### src/rtl/stopwatch_pkg.sv
// Shared constants, types and helper functions for the stopwatch digit chain.
package stopwatch_pkg;

    // Default width of one digit field.
    localparam int DIGIT_W_DEF = 4;

    // Per-digit moduli, least significant digit in the lowest nibble.
    // mm:ss -> 10, 6, 10, 6
    localparam logic [15:0] MOD_MMSS   = 16'h6A6A;
    // hh:mm:ss -> 10, 6, 10, 6, 10, 3 (hours tens digit limited to 0..2)
    localparam logic [23:0] MOD_HHMMSS = 24'h3A6A6A;

    // Widest modulus vector the extraction helper accepts.
    localparam int MAX_VEC_W = 256;

    // Lap display state: live count shown, or captured lap value held.
    typedef enum logic {
        LAP_LIVE = 1'b0,
        LAP_HELD = 1'b1
    } lap_state_t;

    // Pull the modulus of digit idx out of a packed modulus vector.
    function automatic logic [31:0] mod_field(input logic [MAX_VEC_W-1:0] vec,
                                              input int idx,
                                              input int width);
        logic [MAX_VEC_W-1:0] shifted;
        logic [31:0]          mask;
        shifted = vec >> (idx * width);
        mask    = (32'd1 << width) - 32'd1;
        return shifted[31:0] & mask;
    endfunction

    // Limit a preset digit to the top of its range (modulus - 1).
    function automatic logic [31:0] clamp_digit(input logic [31:0] value,
                                                input logic [31:0] modulus);
        return (value >= modulus) ? (modulus - 32'd1) : value;
    endfunction

endpackage

### src/rtl/stopwatch_chain_counter_mod_digit.sv
// One modulo-N digit: clear, clamped preset, and single up/down step.
module mod_digit
    import stopwatch_pkg::*;
#(
    parameter int W = 4
) (
    input  logic         clk,
    input  logic         reset,
    input  logic         clear,
    input  logic         load,
    input  logic [W-1:0] load_digit,
    input  logic [W-1:0] modulus,
    input  logic         step,
    input  logic         down,
    output logic [W-1:0] value,
    output logic         is_max,
    output logic         is_zero
);

    assign is_max  = (value == (modulus - W'(1)));
    assign is_zero = (value == '0);

    // Digit register: reset and clear win over preset, preset wins over a step.
    always_ff @(posedge clk) begin
        if (reset) begin
            value <= '0;
        end else if (clear) begin
            value <= '0;
        end else if (load) begin
            value <= W'(clamp_digit(32'(load_digit), 32'(modulus)));
        end else if (step) begin
            if (down) begin
                value <= is_zero ? (modulus - W'(1)) : (value - W'(1));
            end else begin
                value <= is_max ? '0 : (value + W'(1));
            end
        end
    end

endmodule

### src/rtl/stopwatch_chain_counter.sv
// Cascade of modulo-N digits with up/down, preset, wrap/saturate and lap freeze.
module stopwatch_chain_counter
    import stopwatch_pkg::*;
#(
    parameter int                        DIGITS   = 4,
    parameter int                        DIGIT_W  = DIGIT_W_DEF,
    parameter logic [DIGITS*DIGIT_W-1:0] MOD_VEC  = MOD_MMSS,
    parameter bit                        SATURATE = 1'b0
) (
    input  logic                      clk,
    input  logic                      reset,
    input  logic                      tick_en,
    input  logic                      run,
    input  logic                      clear,
    input  logic                      down,
    input  logic                      load,
    input  logic [DIGITS*DIGIT_W-1:0] load_val,
    input  logic                      lap,
    output logic [DIGITS*DIGIT_W-1:0] count,
    output logic [DIGITS*DIGIT_W-1:0] display,
    output logic                      frozen,
    output logic                      carry_out,
    output logic                      at_max,
    output logic                      at_zero
);

    logic [DIGITS-1:0]         dig_max;
    logic [DIGITS-1:0]         dig_zero;
    logic [DIGITS-1:0]         up_en;
    logic [DIGITS-1:0]         dn_en;
    logic [DIGITS-1:0]         dig_step;
    logic                      step_req;
    logic                      end_hit;
    logic                      step_go;
    logic                      carry_next;
    logic [DIGITS*DIGIT_W-1:0] lap_reg;
    logic                      capture;
    lap_state_t                lap_state;
    lap_state_t                lap_next;

    genvar gi;
    generate
        for (gi = 0; gi < DIGITS; gi++) begin : g_digit
            localparam logic [DIGIT_W-1:0] MOD_I =
                DIGIT_W'(mod_field(MAX_VEC_W'(MOD_VEC), gi, DIGIT_W));

            mod_digit #(
                .W (DIGIT_W)
            ) u_digit (
                .clk        (clk),
                .reset      (reset),
                .clear      (clear),
                .load       (load),
                .load_digit (load_val[gi*DIGIT_W +: DIGIT_W]),
                .modulus    (MOD_I),
                .step       (dig_step[gi]),
                .down       (down),
                .value      (count[gi*DIGIT_W +: DIGIT_W]),
                .is_max     (dig_max[gi]),
                .is_zero    (dig_zero[gi])
            );
        end
    endgenerate

    assign at_max  = &dig_max;
    assign at_zero = (count == '0);

    assign step_req   = run && tick_en && !clear && !load;
    assign end_hit    = down ? at_zero : at_max;
    assign step_go    = step_req && !(SATURATE && end_hit);
    assign carry_next = step_req && end_hit && !SATURATE;

    // Ripple enables: a digit moves only when every lower digit is at its turnover value.
    always_comb begin
        up_en    = '0;
        dn_en    = '0;
        dig_step = '0;
        up_en[0] = 1'b1;
        dn_en[0] = 1'b1;
        for (int i = 1; i < DIGITS; i++) begin
            up_en[i] = up_en[i-1] & dig_max[i-1];
            dn_en[i] = dn_en[i-1] & dig_zero[i-1];
        end
        for (int i = 0; i < DIGITS; i++) begin
            dig_step[i] = step_go && (down ? dn_en[i] : up_en[i]);
        end
    end

    // Whole-chain turnover pulse, one cycle after the stepping edge.
    always_ff @(posedge clk) begin
        if (reset) begin
            carry_out <= 1'b0;
        end else begin
            carry_out <= carry_next;
        end
    end

    // Lap state register.
    always_ff @(posedge clk) begin
        if (reset) begin
            lap_state <= LAP_LIVE;
        end else begin
            lap_state <= lap_next;
        end
    end

    // Lap toggle: capture on entry to hold, release on the next lap; clear forces live.
    always_comb begin
        lap_next = lap_state;
        capture  = 1'b0;
        if (clear) begin
            lap_next = LAP_LIVE;
        end else if (lap) begin
            case (lap_state)
                LAP_LIVE: begin
                    lap_next = LAP_HELD;
                    capture  = 1'b1;
                end
                LAP_HELD: begin
                    lap_next = LAP_LIVE;
                end
                default: begin
                    lap_next = LAP_LIVE;
                end
            endcase
        end
    end

    // Lap value holds the count as it stood before any same-cycle step or preset.
    always_ff @(posedge clk) begin
        if (reset) begin
            lap_reg <= '0;
        end else if (clear) begin
            lap_reg <= '0;
        end else if (capture) begin
            lap_reg <= count;
        end
    end

    assign frozen  = (lap_state == LAP_HELD);
    assign display = frozen ? lap_reg : count;

endmodule
### config.mk
export PLATFORM = ihp-sg13g2
export DESIGN_NAME = stopwatch_chain_counter
export DESIGN_NICKNAME = d
export VERILOG_FILES = /design/src/rtl/stopwatch_pkg.sv /design/src/rtl/stopwatch_chain_counter_mod_digit.sv /design/src/rtl/stopwatch_chain_counter.sv
export SDC_FILE = /design/constraint.sdc
export NUM_CORES = 1
export LEC_CHECK = 0
export BUFFER_PORTS_ARGS = -buffer_cell sg13g2_buf_2
export CAP_MARGIN = 20
export CELL_PAD_IN_SITES_DETAIL_PLACEMENT = 1
export CELL_PAD_IN_SITES_GLOBAL_PLACEMENT = 2
export CORE_MARGIN = 24
export CORE_UTILIZATION = 37
export DETAILED_ROUTE_END_ITERATION = 12
export HOLD_SLACK_MARGIN = 0.08
export PLACE_DENSITY_LB_ADDON = 0.1
export SLEW_MARGIN = 0
export SYNTH_ARGS = -nofsm -noshare
export SYNTH_HDL_FRONTEND = slang
export SYNTH_SLANG_ARGS = --single-unit
### constraint.sdc
create_clock -name clk -period 2.92 [get_ports clk]
set_clock_uncertainty 0.05 [all_clocks]
set_input_delay 0 -clock clk [delete_from_list [all_inputs] [get_ports clk]]
set_output_delay 0 -clock clk [all_outputs]
set_load 0.01 [all_outputs]
After elaboration in Yosys (flattened, before gate mapping) --
Cells that the tools add are included.
Word-level totals: flip-flop bits (word level) 34, input port bits 24, output and inout bits 36, logic and storage cells 81
Operators by class: add/sub/neg operators 8, magnitude comparators 4, eq/ne operators 4, muxes and demuxes 33, bitwise gates (word level) 5, reduce and logical (&&, ||, !) cells 20
Operator list (number):
- $mux W4 | 24
- $add A4 B1 Y4 const B | 4
- $logic_not A16 Y1 | 1
- $logic_not A4 Y1 | 4
- $mux W16 | 1
- $sub A4 B1 Y4 const B | 4
- $eq A4 B3 Y1 const B | 2
- $eq A4 B4 Y1 const B | 2
- $ge A4 B3 Y1 const B | 2
- $ge A4 B4 Y1 const B | 2
- $reduce_bool A2 Y1 | 4
- $logic_and A1 B1 Y1 | 7
- $mux W1 | 7
- $and A1 B1 Y1 | 4
- $reduce_and A4 Y1 | 1
- $logic_not A1 Y1 | 2
- $pmux W1 S2 | 1
- $reduce_or A2 Y1 | 1
- $not A1 Y1 | 1

Logic depth before layout (Yosys ltp) --
Gate-level depths: netlist (run 1).
word-level depth 7, gate-level depth with buffers 8, depth with buffers taken out 6

Modules after synthesis --
From an unflattened synthesis (run 1), not the netlist that was laid out.
Unflattened totals: cell total of the unflattened synthesis 486, area, all modules 6350.4 µm²
By module, submodules not included:
- mod_digit | instances 4, cells an instance 92, area each 1090.5 µm²
- stopwatch_chain_counter | instances 1, cells an instance 118, area each 1988.6 µm²

Worst setup path before layout (run 1) --
Ideal clock, no wire load.
kind reg-to-reg, start point register g_digit[0].u_digit.value[0], end point register g_digit[2].u_digit.value[3], setup time 0.117 ns, arrival 1.096 ns, data required time 2.753 ns, setup slack 1.657 ns, stages on the path, launching flop included 9, clock period less this slack 1.263 ns, cells stage by stage dfrbpq_1 buf_8 nor2b_2 nand4_1 a21oi_2 or2_2 buf_8 mux2_1 and2_1
Between the ends: longest elaborated chain between the ends 5
RTL lines:
- start: declaration | line stopwatch_chain_counter_mod_digit.sv:15 | output logic [W-1:0] value,
- start signal: assignment | line stopwatch_chain_counter_mod_digit.sv:30 | value <= W'(clamp_digit(32'(load_digit), 32'(modulus)));
- start signal: assignment | line stopwatch_chain_counter_mod_digit.sv:33 | value <= is_zero ? (modulus - W'(1)) : (value - W'(1));
- start signal: assignment | line stopwatch_chain_counter_mod_digit.sv:35 | value <= is_max ? '0 : (value + W'(1));
- $eq A4 B4 Y1 / $logic_not A4 Y1 (equally long branches) | line stopwatch_chain_counter_mod_digit.sv:20, stopwatch_chain_counter_mod_digit.sv:21
- $and A1 B1 Y1, on equally long branches | line stopwatch_chain_counter.sv:81, stopwatch_chain_counter.sv:82
- $mux W1 (*) | line stopwatch_chain_counter.sv:85 | dig_step[i] = step_go && (down ? dn_en[i] : up_en[i]);
- $logic_and A1 B1 Y1 (*) | line stopwatch_chain_counter.sv:85
- $reduce_bool A2 Y1 (no source line) (*)
- end signal: assignment | line stopwatch_chain_counter_mod_digit.sv:30
- end signal: assignment | line stopwatch_chain_counter_mod_digit.sv:33
- end signal: assignment | line stopwatch_chain_counter_mod_digit.sv:35
- end: declaration | line stopwatch_chain_counter_mod_digit.sv:15
Mark *: on every way between the ends. The rest lies on a longest branch, timed or not. A chain may end at the register's enable or synchronous reset.

Worst setup path after layout (run 1) --
start point register g_digit[0].u_digit.value[0], end point register g_digit[1].u_digit.value[0]
Between the ends: longest elaborated chain between the ends 4
RTL lines (line):
- $eq A4 B4 Y1 / $logic_not A4 Y1 (equally long branches) | stopwatch_chain_counter_mod_digit.sv:20, stopwatch_chain_counter_mod_digit.sv:21
- $mux W1 (*) | stopwatch_chain_counter.sv:85
- $logic_and A1 B1 Y1 (*) | stopwatch_chain_counter.sv:85
- $reduce_bool A2 Y1 (no source line) (*)
- end signal: assignment | stopwatch_chain_counter_mod_digit.sv:30
- end signal: assignment | stopwatch_chain_counter_mod_digit.sv:33
- end signal: assignment | stopwatch_chain_counter_mod_digit.sv:35
- end: declaration | stopwatch_chain_counter_mod_digit.sv:15
Marked as above.

==> flow_summary.ini, run 1 <==
[status]
status = finished clean

[clocking]
clkSlewWorstSetupHoldPaths_ns = 0.05
root_buffer = buf_4
cts_tree = built
clockBufferDepth = 2
clock_sinks = 34
htree_levels = 3
clock_latency_ns = 0.23
cts_made_buffers = 9

[sta]
worst_slack_ns = 1.02
maxSlewViolCount = 0
finalCritPeriodShare = 0.650
period_needed_ns = 1.90
finalSetupViolCount = 0
hold_violations = 0
slew_headroom = 0.892
holdWs_ns = 0.107
tightest_slew_ns = 0.272
fmax_mhz = 527
rsz0062_at_grt = no
timing.setup.tns_ns = 0
fanout_violations = 0

[place]
port_buffers = 59
gp_congestion = 0.503
placed_cells = 421
place_area_sq_um = 5190
hpwl_mm = 9.26
place_ws_ns = 1.38

[worst_setup_path]
start_kind = flip-flop
end_kind = flip-flop
crit_required_ns = 2.98
critPathMaxFanout = 8
critical_path_class = reg -> reg
arrival_ns = 1.96

[layout]
drive_gt1_frac = 0.161
stdcell_area_sq_um = 5830
nets = 485
n_fill_cell = 854
final_cell_mix = buf_2 (59), nand2_1 (52), a21oi_1 (42), dfrbpq_1 (34), tiehi (34)
utilization = 0.499
diodes = 0
seqCellArea_sq_um = 1670
syn_to_final_growth_pct = 28.9
mostFrequentLayoutCell = buf_2
multi_input_area_sq_um = 2450
stdcell_count = 465

[global_routing]
grt_overflow_total = 0
grt_pass1_vias = 2870
grtUsageTotal = 0.0661
grt_pass1_wl_mm = 19.2
antenna_found_initial = 0
grt_max_degree = 9

[job]
maxCapViolCount = 0

[pwr]
powerDensity_nw_per_um2 = 181
total_power_mw = 1.05
peakVddDrop_mv = 1.52
power_leakage_nw = 352

[synthesis]
avgSynthCellArea_sq_um = 13.8
yosys_warnings = 1
ys.flop_type = dfrbpq_1
ys_seq_area_frac = 0.368
netlist_area_sq_um = 4520
ys_ff_latch = 34
synth_top_cell_by_area = dfrbpq_1
syn_inst = 327
yosys.cell_types.count = 32
yosys-top-cells-area = dfrbpq_1 (37%), a21oi_1 (8.4%), nand2_1 (8.3%), mux2_1 (5.6%), o21ai_1 (5.6%)
synth_top_area_frac = 0.368

[detailed_routing]
drtIter0Drc = 151
post-route-drc-count = 0
drt-vias-per-instance = 5.74
wire_per_inst_um = 25.9
ant_nets = 0
wirelength_mm = 12.0
dr.pass1.iters = 4
vias = 2671

[hold_path]
hp-class = in -> reg

[floorplanning]
fp.dieW_um = 159
fp-row-count = 28
pin_count = 60
tap_cells = 0
start_util = 0.387
die_h_um = 159
core_sq_um = 11700
die_area_sq_um = 25100
cell usage after synthesis, types with 9 or more instances:
cell type / number
mux2_1: 14
o21ai_1: 28
nor3_1: 14
nor2b_1: 9
and2_1: 9
dfrbpq_1: 34
a21oi_1: 42
buf_1: 19
nor2_1: 17
nand2_1: 52
nand2b_1: 10
inv_1: 12
cell type report:
type	count	area share
inverter	12	0.0112
clock inverter	6	0.00560
multi-input combinational	250	0.420
sequential	34	0.286
clock buffer	9	0.0224
tie	34	0.0423
timing repair buffer	120	0.213
cell families (layout without fill, tap and decap cells):
kind of cell / count (synthesis) / in the layout / share of synthesized area
compound gates: 87 / 87 / 0.191
xor+xnor: 7 / 7 / 0.0225
buf+inv: 42 / 147 / 0.0887
flops: 34 / 34 / 0.368
mux: 14 / 14 / 0.0562
other cells: 1 / 34 / 0.00160
simple gates: 142 / 142 / 0.272
final timing paths:
kind         cells after the start  slack [ns]                     endpoint                        start
max                              7        1.02  g_digit[1].u_digit.value[0]  g_digit[0].u_digit.value[0]
min                              3        0.11  g_digit[0].u_digit.value[2]                         load
max reg2reg                      7        1.02  g_digit[1].u_digit.value[0]  g_digit[0].u_digit.value[0]
min reg2reg                      2        0.25                   lap_reg[9]                   lap_reg[9]
repair_timing:
item,CTS,global route
gates resized for setup,0,0
endpoints found under the hold margin,17,0
hold buffers,29,0
setup buffers,0,0
power breakdown:
part / switching, mW / internal (mW)
combinational: 0.0828 / 0.0738
clock: 0.128 / 0.119
sequential: 0.00878 / 0.640
critical path, cell delays in order, from the launching register on:
cell           delay (ns)
dfrbpq_1             0.24
buf_1                0.16
nor2b_2              0.23
mux2_1               0.14
nand3_1              0.24
xor2_1               0.16
a221oi_1             0.16
dlygate4sd3_1        0.39
routing by layer:
metal / GRT usage / up-vias / routed length, um
Metal1: - / 1388 / -
Metal2: 0.159 / 1237 / 6030
Metal3: 0.108 / 46 / 5660
Metal4: 0.00333 / 0 / 354
Metal5: 0 / - / 0
No activity file was read; power rests on OpenSTA's default activity.
==> run 2: changes to the inputs <==
--- a/config.mk
+++ b/config.mk
@@ -10,7 +10,7 @@
 export CELL_PAD_IN_SITES_DETAIL_PLACEMENT = 1
 export CELL_PAD_IN_SITES_GLOBAL_PLACEMENT = 2
 export CORE_MARGIN = 24
-export CORE_UTILIZATION = 37
+export CORE_UTILIZATION = 35
 export DETAILED_ROUTE_END_ITERATION = 12
 export HOLD_SLACK_MARGIN = 0.08
 export PLACE_DENSITY_LB_ADDON = 0.1
==> constraint.sdc (replaced) <==
create_clock -name clk -period 1.78 [get_ports clk]
set_clock_uncertainty 0.05 [all_clocks]
set_input_delay 0 -clock clk [delete_from_list [all_inputs] [get_ports clk]]
set_output_delay 0 -clock clk [all_outputs]
set_load 0.01 [all_outputs]
==> run 2 against run 1 <==
  * Design area is 0.37% higher
  * Via count is 0.26% higher
  * Sequential power is 65% higher
  * Power is 65% higher
  * Setup slack worse by 0.93 ns
  * Sequential share of layout area is 0.11 points lower
  * Sequential cell count stayed put
  * Global-route usage hardly changed
  * Critical path depth is 1 higher
  * Largest cell class unchanged
  * Largest power group unchanged
==> flow_summary.ini, run 2 (synthesis results as in run 1) <==
[global_routing]
grtUsageTotal = 0.0660
grt_pass1_vias = 2862
antenna_found_initial = 0
grt_pass1_wl_mm = 19.5
grt_max_degree = 9
grt_overflow_total = 0

[floorplanning]
fp.dieW_um = 162
tap_cells = 0
core_sq_um = 12400
pin_count = 60
die_area_sq_um = 26100
fp-row-count = 29
die_h_um = 162
start_util = 0.364

[detailed_routing]
wl_metal4_um = 185
ant_nets = 0
wl_metal2_mm = 6.48
vias = 2678
post-route-drc-count = 0
dr.pass1.iters = 4
wirelength_mm = 12.4
drt-vias-per-instance = 5.72
wire_per_inst_um = 26.5
drtIter0Drc = 162
dr_wl_metal3_mm = 5.75

[worst_setup_path]
worstSetupStartpoint = g_digit[0].u_digit.value[0]
r2r_start = g_digit[0].u_digit.value[0]
cp_num_buf_inv = 2
arrival_ns = 1.74
critical_path_class = reg -> reg
crit_required_ns = 1.84
cp_slowest_cell = dlygate4sd3_1
crit_family = buffers and inverters
critPathMaxStageDelay_ns = 0.41
path_cells = buf_1, and2_1, nand4_1, o21ai_1, a21oi_2, a221oi_1, dlygate4sd3_1, nor3_1
critPathMaxFanout = 5
end_kind = flip-flop
start_kind = flip-flop

[place]
placed_cells = 421
port_buffers = 59
gp_congestion = 0.517
hpwl_mm = 9.43

[sta]
finalCritPeriodShare = 0.947
holdWs_ns = 0.101
fanout_violations = 0
finalSetupViolCount = 0
hold_violations = 0
maxSlewViolCount = 0
slew_headroom = 0.902
fmax_mhz = 593
tightest_slew_ns = 0.245
period_needed_ns = 1.69

[layout]
stdcell_count = 468
n_fill_cell = 932
multi_input_area_sq_um = 2450
nets = 488
mostFrequentLayoutCell = buf_2
diodes = 0
syn_to_final_growth_pct = 29.4
drive_gt1_frac = 0.160
utilization = 0.471
final_cell_mix = buf_2 (59), nand2_1 (52), a21oi_1 (42), buf_1 (35)
seqCellArea_sq_um = 1670

[clocking]
cts_made_buffers = 9
clkSlewWorstSetupHoldPaths_ns = 0.05
root_buffer = buf_4
clock_latency_ns = 0.23
cts_tree = built
clockBufferDepth = 2
htree_levels = 3
cts_resized = 0
clock_sinks = 34

[status]
status = finished clean

[pwr]
peakVddDrop_mv = 2.93
power_leakage_nw = 390
total_power_mw = 1.74
powerDensity_nw_per_um2 = 297

[job]
maxCapViolCount = 0

[hold_path]
hp-class = in -> reg
min_from = load
==> run 2: cell count changes in the layout (fill, tap and decap cells not counted), sizes merged <==
cell,change
buf,+3
==> run 2: final timing paths <==
path | end | slack (ns) | cells after the start
max | g_digit[3].u_digit.value[1] | 0.09 | 8
min | g_digit[0].u_digit.value[3] | 0.10 | 4
max reg2reg | g_digit[3].u_digit.value[1] | 0.09 | 8
min reg2reg | lap_reg[2] | 0.25 | 2
==> run 2: tightest hold or removal path, delay by kind of cell <==
kind,cells,cell delay [ns]
simple gates,1,0.06
buf+inv,2,0.23
compound gates,1,0.05
==> run 2: through the flow <==
stage | worst slack (ns) | setup TNS [ns] | cell area [sq um]
after global routing | -0.00209 | -0.00209 | 5850
after global placement | 0.458 | 0 | 5190
after detailed placement | 0.381 | 0 | 5190
after floorplan | 0.517 | 0 | 4760
final | 0.0935 | 0 | 5850
after CTS | 0.0453 | 0 | 5830
==> run 2: repair_timing <==
item                       CTS  global route
hold buffers                29             0
hold endpoints to repair    16             0
setup endpoints to repair    0             2
setup buffers                0             3
==> run 2: per-layer routing <==
metal / part of all wire / up-vias / global-route usage
Metal2: 0.52 / 1252 / 0.162
Metal4: 0.015 / 0 / 0
Metal1: - / 1396 / -
Metal3: 0.46 / 30 / 0.108
Metal5: 0 / - / 0
==> run 2: final cells by class <==
type,instances,area share
Multi-Input combinational cell,250,0.418
Inverter,12,0.0112
Timing Repair Buffer,123,0.216
Clock inverter,6,0.00558
Sequential cell,34,0.285
Tie cell,34,0.0422
Clock buffer,9,0.0223
==> run 2: where the power goes <==
group / internal, mW / total (mW) / switching [mW]
combinational: 0.122 / 0.259 / 0.137
clock: 0.196 / 0.412 / 0.216
sequential: 1.05 / 1.07 / 0.0161
==> run 3: changes to the inputs <==
--- a/config.mk
+++ b/config.mk
@@ -5,12 +5,13 @@
 export SDC_FILE = /design/constraint.sdc
 export NUM_CORES = 1
 export LEC_CHECK = 0
+export ABC_AREA = 1
 export BUFFER_PORTS_ARGS = -buffer_cell sg13g2_buf_2
 export CAP_MARGIN = 20
 export CELL_PAD_IN_SITES_DETAIL_PLACEMENT = 1
 export CELL_PAD_IN_SITES_GLOBAL_PLACEMENT = 2
 export CORE_MARGIN = 24
-export CORE_UTILIZATION = 35
+export CORE_UTILIZATION = 33
 export DETAILED_ROUTE_END_ITERATION = 12
 export HOLD_SLACK_MARGIN = 0.08
 export PLACE_DENSITY_LB_ADDON = 0.1
==> run 3 against run 2 <==
  * Hold slack got worse by 0.018 ns
  * First-iteration DRC count shrank 50%
  * Design area shrank 5.7%
  * Largest cell class unchanged
==> flow_summary.ini, run 3 <==
[place]
gp_congestion = 0.504
place_ws_ns = 0.474
port_buffers = 59
hpwl_mm = 9.19

[layout]
nets = 490
drive_gt1_frac = 0.183
syn_to_final_growth_pct = 31.2
mostFrequentLayoutCell = nand2_1
final_cell_mix = nand2_1 (67), buf_2 (59), o21ai_1 (49), a21oi_1 (39)
diodes = 0
n_fill_cell = 964

[clocking]
clockBufferDepth = 2
clock_latency_ns = 0.23
clock_sinks = 34
clkSlewWorstSetupHoldPaths_ns = 0.04
root_buffer = buf_4
cts_tree = built
cts_made_buffers = 9
htree_levels = 3

[synthesis]
ys_seq_area_frac = 0.396
synth_top_area_frac = 0.396
syn_inst = 336
ys_ff_latch = 34
netlist_top_cells_count = nand2_1 (67), o21ai_1 (49), a21oi_1 (39)
yosys.cell_types.count = 26
yosys-top-cells-area = dfrbpq_1 (40%), nand2_1 (12%), o21ai_1 (11%), a21oi_1 (8.4%), nor2_1 (5.7%)
avgSynthCellArea_sq_um = 12.5
netlist_area_sq_um = 4210
ys.flop_type = dfrbpq_1
synth_top_cell_by_area = dfrbpq_1
yosys_warnings = 1
yosysMostFrequentCell = nand2_1

[global_routing]
grt_pass1_wl_mm = 18.6
antenna_found_initial = 0
grt_overflow_total = 0
grtUsageTotal = 0.0635
grt_max_degree = 9
grt_pass1_vias = 2883

[detailed_routing]
vias = 2606
post-route-drc-count = 0
wire_per_inst_um = 25.1
dr.pass1.iters = 4
wirelength_mm = 11.8
drtIter0Drc = 81
ant_nets = 0
drt-vias-per-instance = 5.54

[floorplanning]
pin_count = 60
die_area_sq_um = 25900
die_h_um = 161
fp-row-count = 29
core_sq_um = 12400
start_util = 0.340
tap_cells = 0
fp.dieW_um = 161

[pwr]
peakVddDrop_mv = 5.85
power_leakage_nw = 404
powerDensity_nw_per_um2 = 323

[sta]
fmax_mhz = 596
slew_headroom = 0.907
tightest_slew_ns = 0.233
fanout_violations = 0
worst_slack_ns = 0.103
finalCritPeriodShare = 0.942
maxSlewViolCount = 0
timing.setup.tns_ns = 0
hold_violations = 0
finalSetupViolCount = 0
period_needed_ns = 1.68
rsz0062_at_grt = no

[worst_setup_path]
cp_slowest_cell = dlygate4sd3_1
critical_path_class = in -> reg
cp_common_cell = dlygate4sd3_1
path_cells = dlygate4sd3_1, buf_2, nor2_1, nand3_1, inv_2, nor2_2, a21oi_1, dlygate4sd3_1, a21oi_1, dlygate4sd3_1
critPathMaxStageDelay_ns = 0.39
critPathMaxFanout = 8
crit_required_ns = 1.84
arrival_ns = 1.74
start_kind = input pin
end_kind = flip-flop

[status]
status = finished clean

[hold_path]
hp-class = in -> reg

[job]
maxCapViolCount = 0
[run 3: changes by cell type in the layout (fill, tap and decap cells not counted), moves of 7 or more]
cell / before / now
nand3_1: 7 / 20
nor3_1: 14 / 7
o21ai_1: 28 / 49
and2_1: 9 / 0
inv_2: 0 / 7
mux2_1: 14 / 0
nor2_1: 17 / 33
dlygate4sd3_1: 29 / 21
nand2b_1: 10 / 2
buf_1: 35 / 18
nand2_1: 52 / 67
inv_1: 18 / 33
a221oi_1: 8 / 1
[run 3: path summary, 6_finish.rpt]
check | from | cells after the start | slack, ns | endpoint
max | load | 10 | 0.10 | g_digit[0].u_digit.value[1]
max reg2reg | g_digit[2].u_digit.value[0] | 6 | 0.18 | carry_out
min reg2reg | lap_reg[15] | 2 | 0.29 | lap_reg[15]
min | load_val[4] | 4 | 0.08 | g_digit[1].u_digit.value[0]
[run 3: metal layers]
metal	track usage	up-vias	wire [um]	part of all wire
Metal1	-	1373	-	-
Metal2	0.162	1197	6540	0.55
Metal3	0.0989	34	5180	0.44
Metal4	0	2	77	0.0065
Metal5	0	-	7	0.00059
[run 3: metrics by stage]
stage               hold slack (ns)  cells  power [mW]   util  cell area, sq um
floorplan                    0.0107    369        1.25      -              4450
global placement             0.0983    434        1.36  0.405              5010
detailed placement           0.0997    434        1.36  0.405              5010
CTS                          0.0809    470        1.80  0.446              5520
global route                 0.0875    470        1.87  0.447              5520
finish                       0.0835    470        1.78  0.447              5520
[run 3: what timing repair did]
| action | 4_1_cts | 5_1_grt |
|---|---|---|
| hold endpoints to repair | 18 | 0 |
| setup buffers | 0 | 0 |
| hold buffers | 21 | 0 |
| resized for setup | 0 | 1 |
| endpoints found under the setup margin | 0 | 1 |
[run 3: report_power, final]
part           internal [mW]  total [mW]  switching (mW)
Clock                  0.196       0.411           0.215
Combinational          0.116       0.280           0.164
Sequential              1.07        1.09          0.0224
Total                   1.38        1.78           0.401
[run 3: cells by family (layout without fill, tap and decap cells)]
logic type	Yosys count	after routing	synth area share
AO/OA/AOI/OAI	93	93	0.205
AND/OR/NAND/NOR	156	156	0.306
XOR/XNOR	6	6	0.0207
other	1	34	0.00172
buffers and inverters	46	147	0.0703
flip-flops	34	34	0.396
[run 3: critical path: cells and delay by family]
family,cells,cell delay (ns)
simple gates,3,0.27
buf+inv,5,1.33
compound gates,2,0.13
[run 3: cell type report]
class / count / area, sq um / area share
clock buffer: 9 / 131 / 0.0237
clock inverter: 6 / 32.7 / 0.00592
inverter: 34 / 198 / 0.0358
multi-input combinational: 255 / 2240 / 0.406
sequential: 34 / 1670 / 0.302
tie: 34 / 247 / 0.0447
timing repair buffer: 98 / 1010 / 0.183
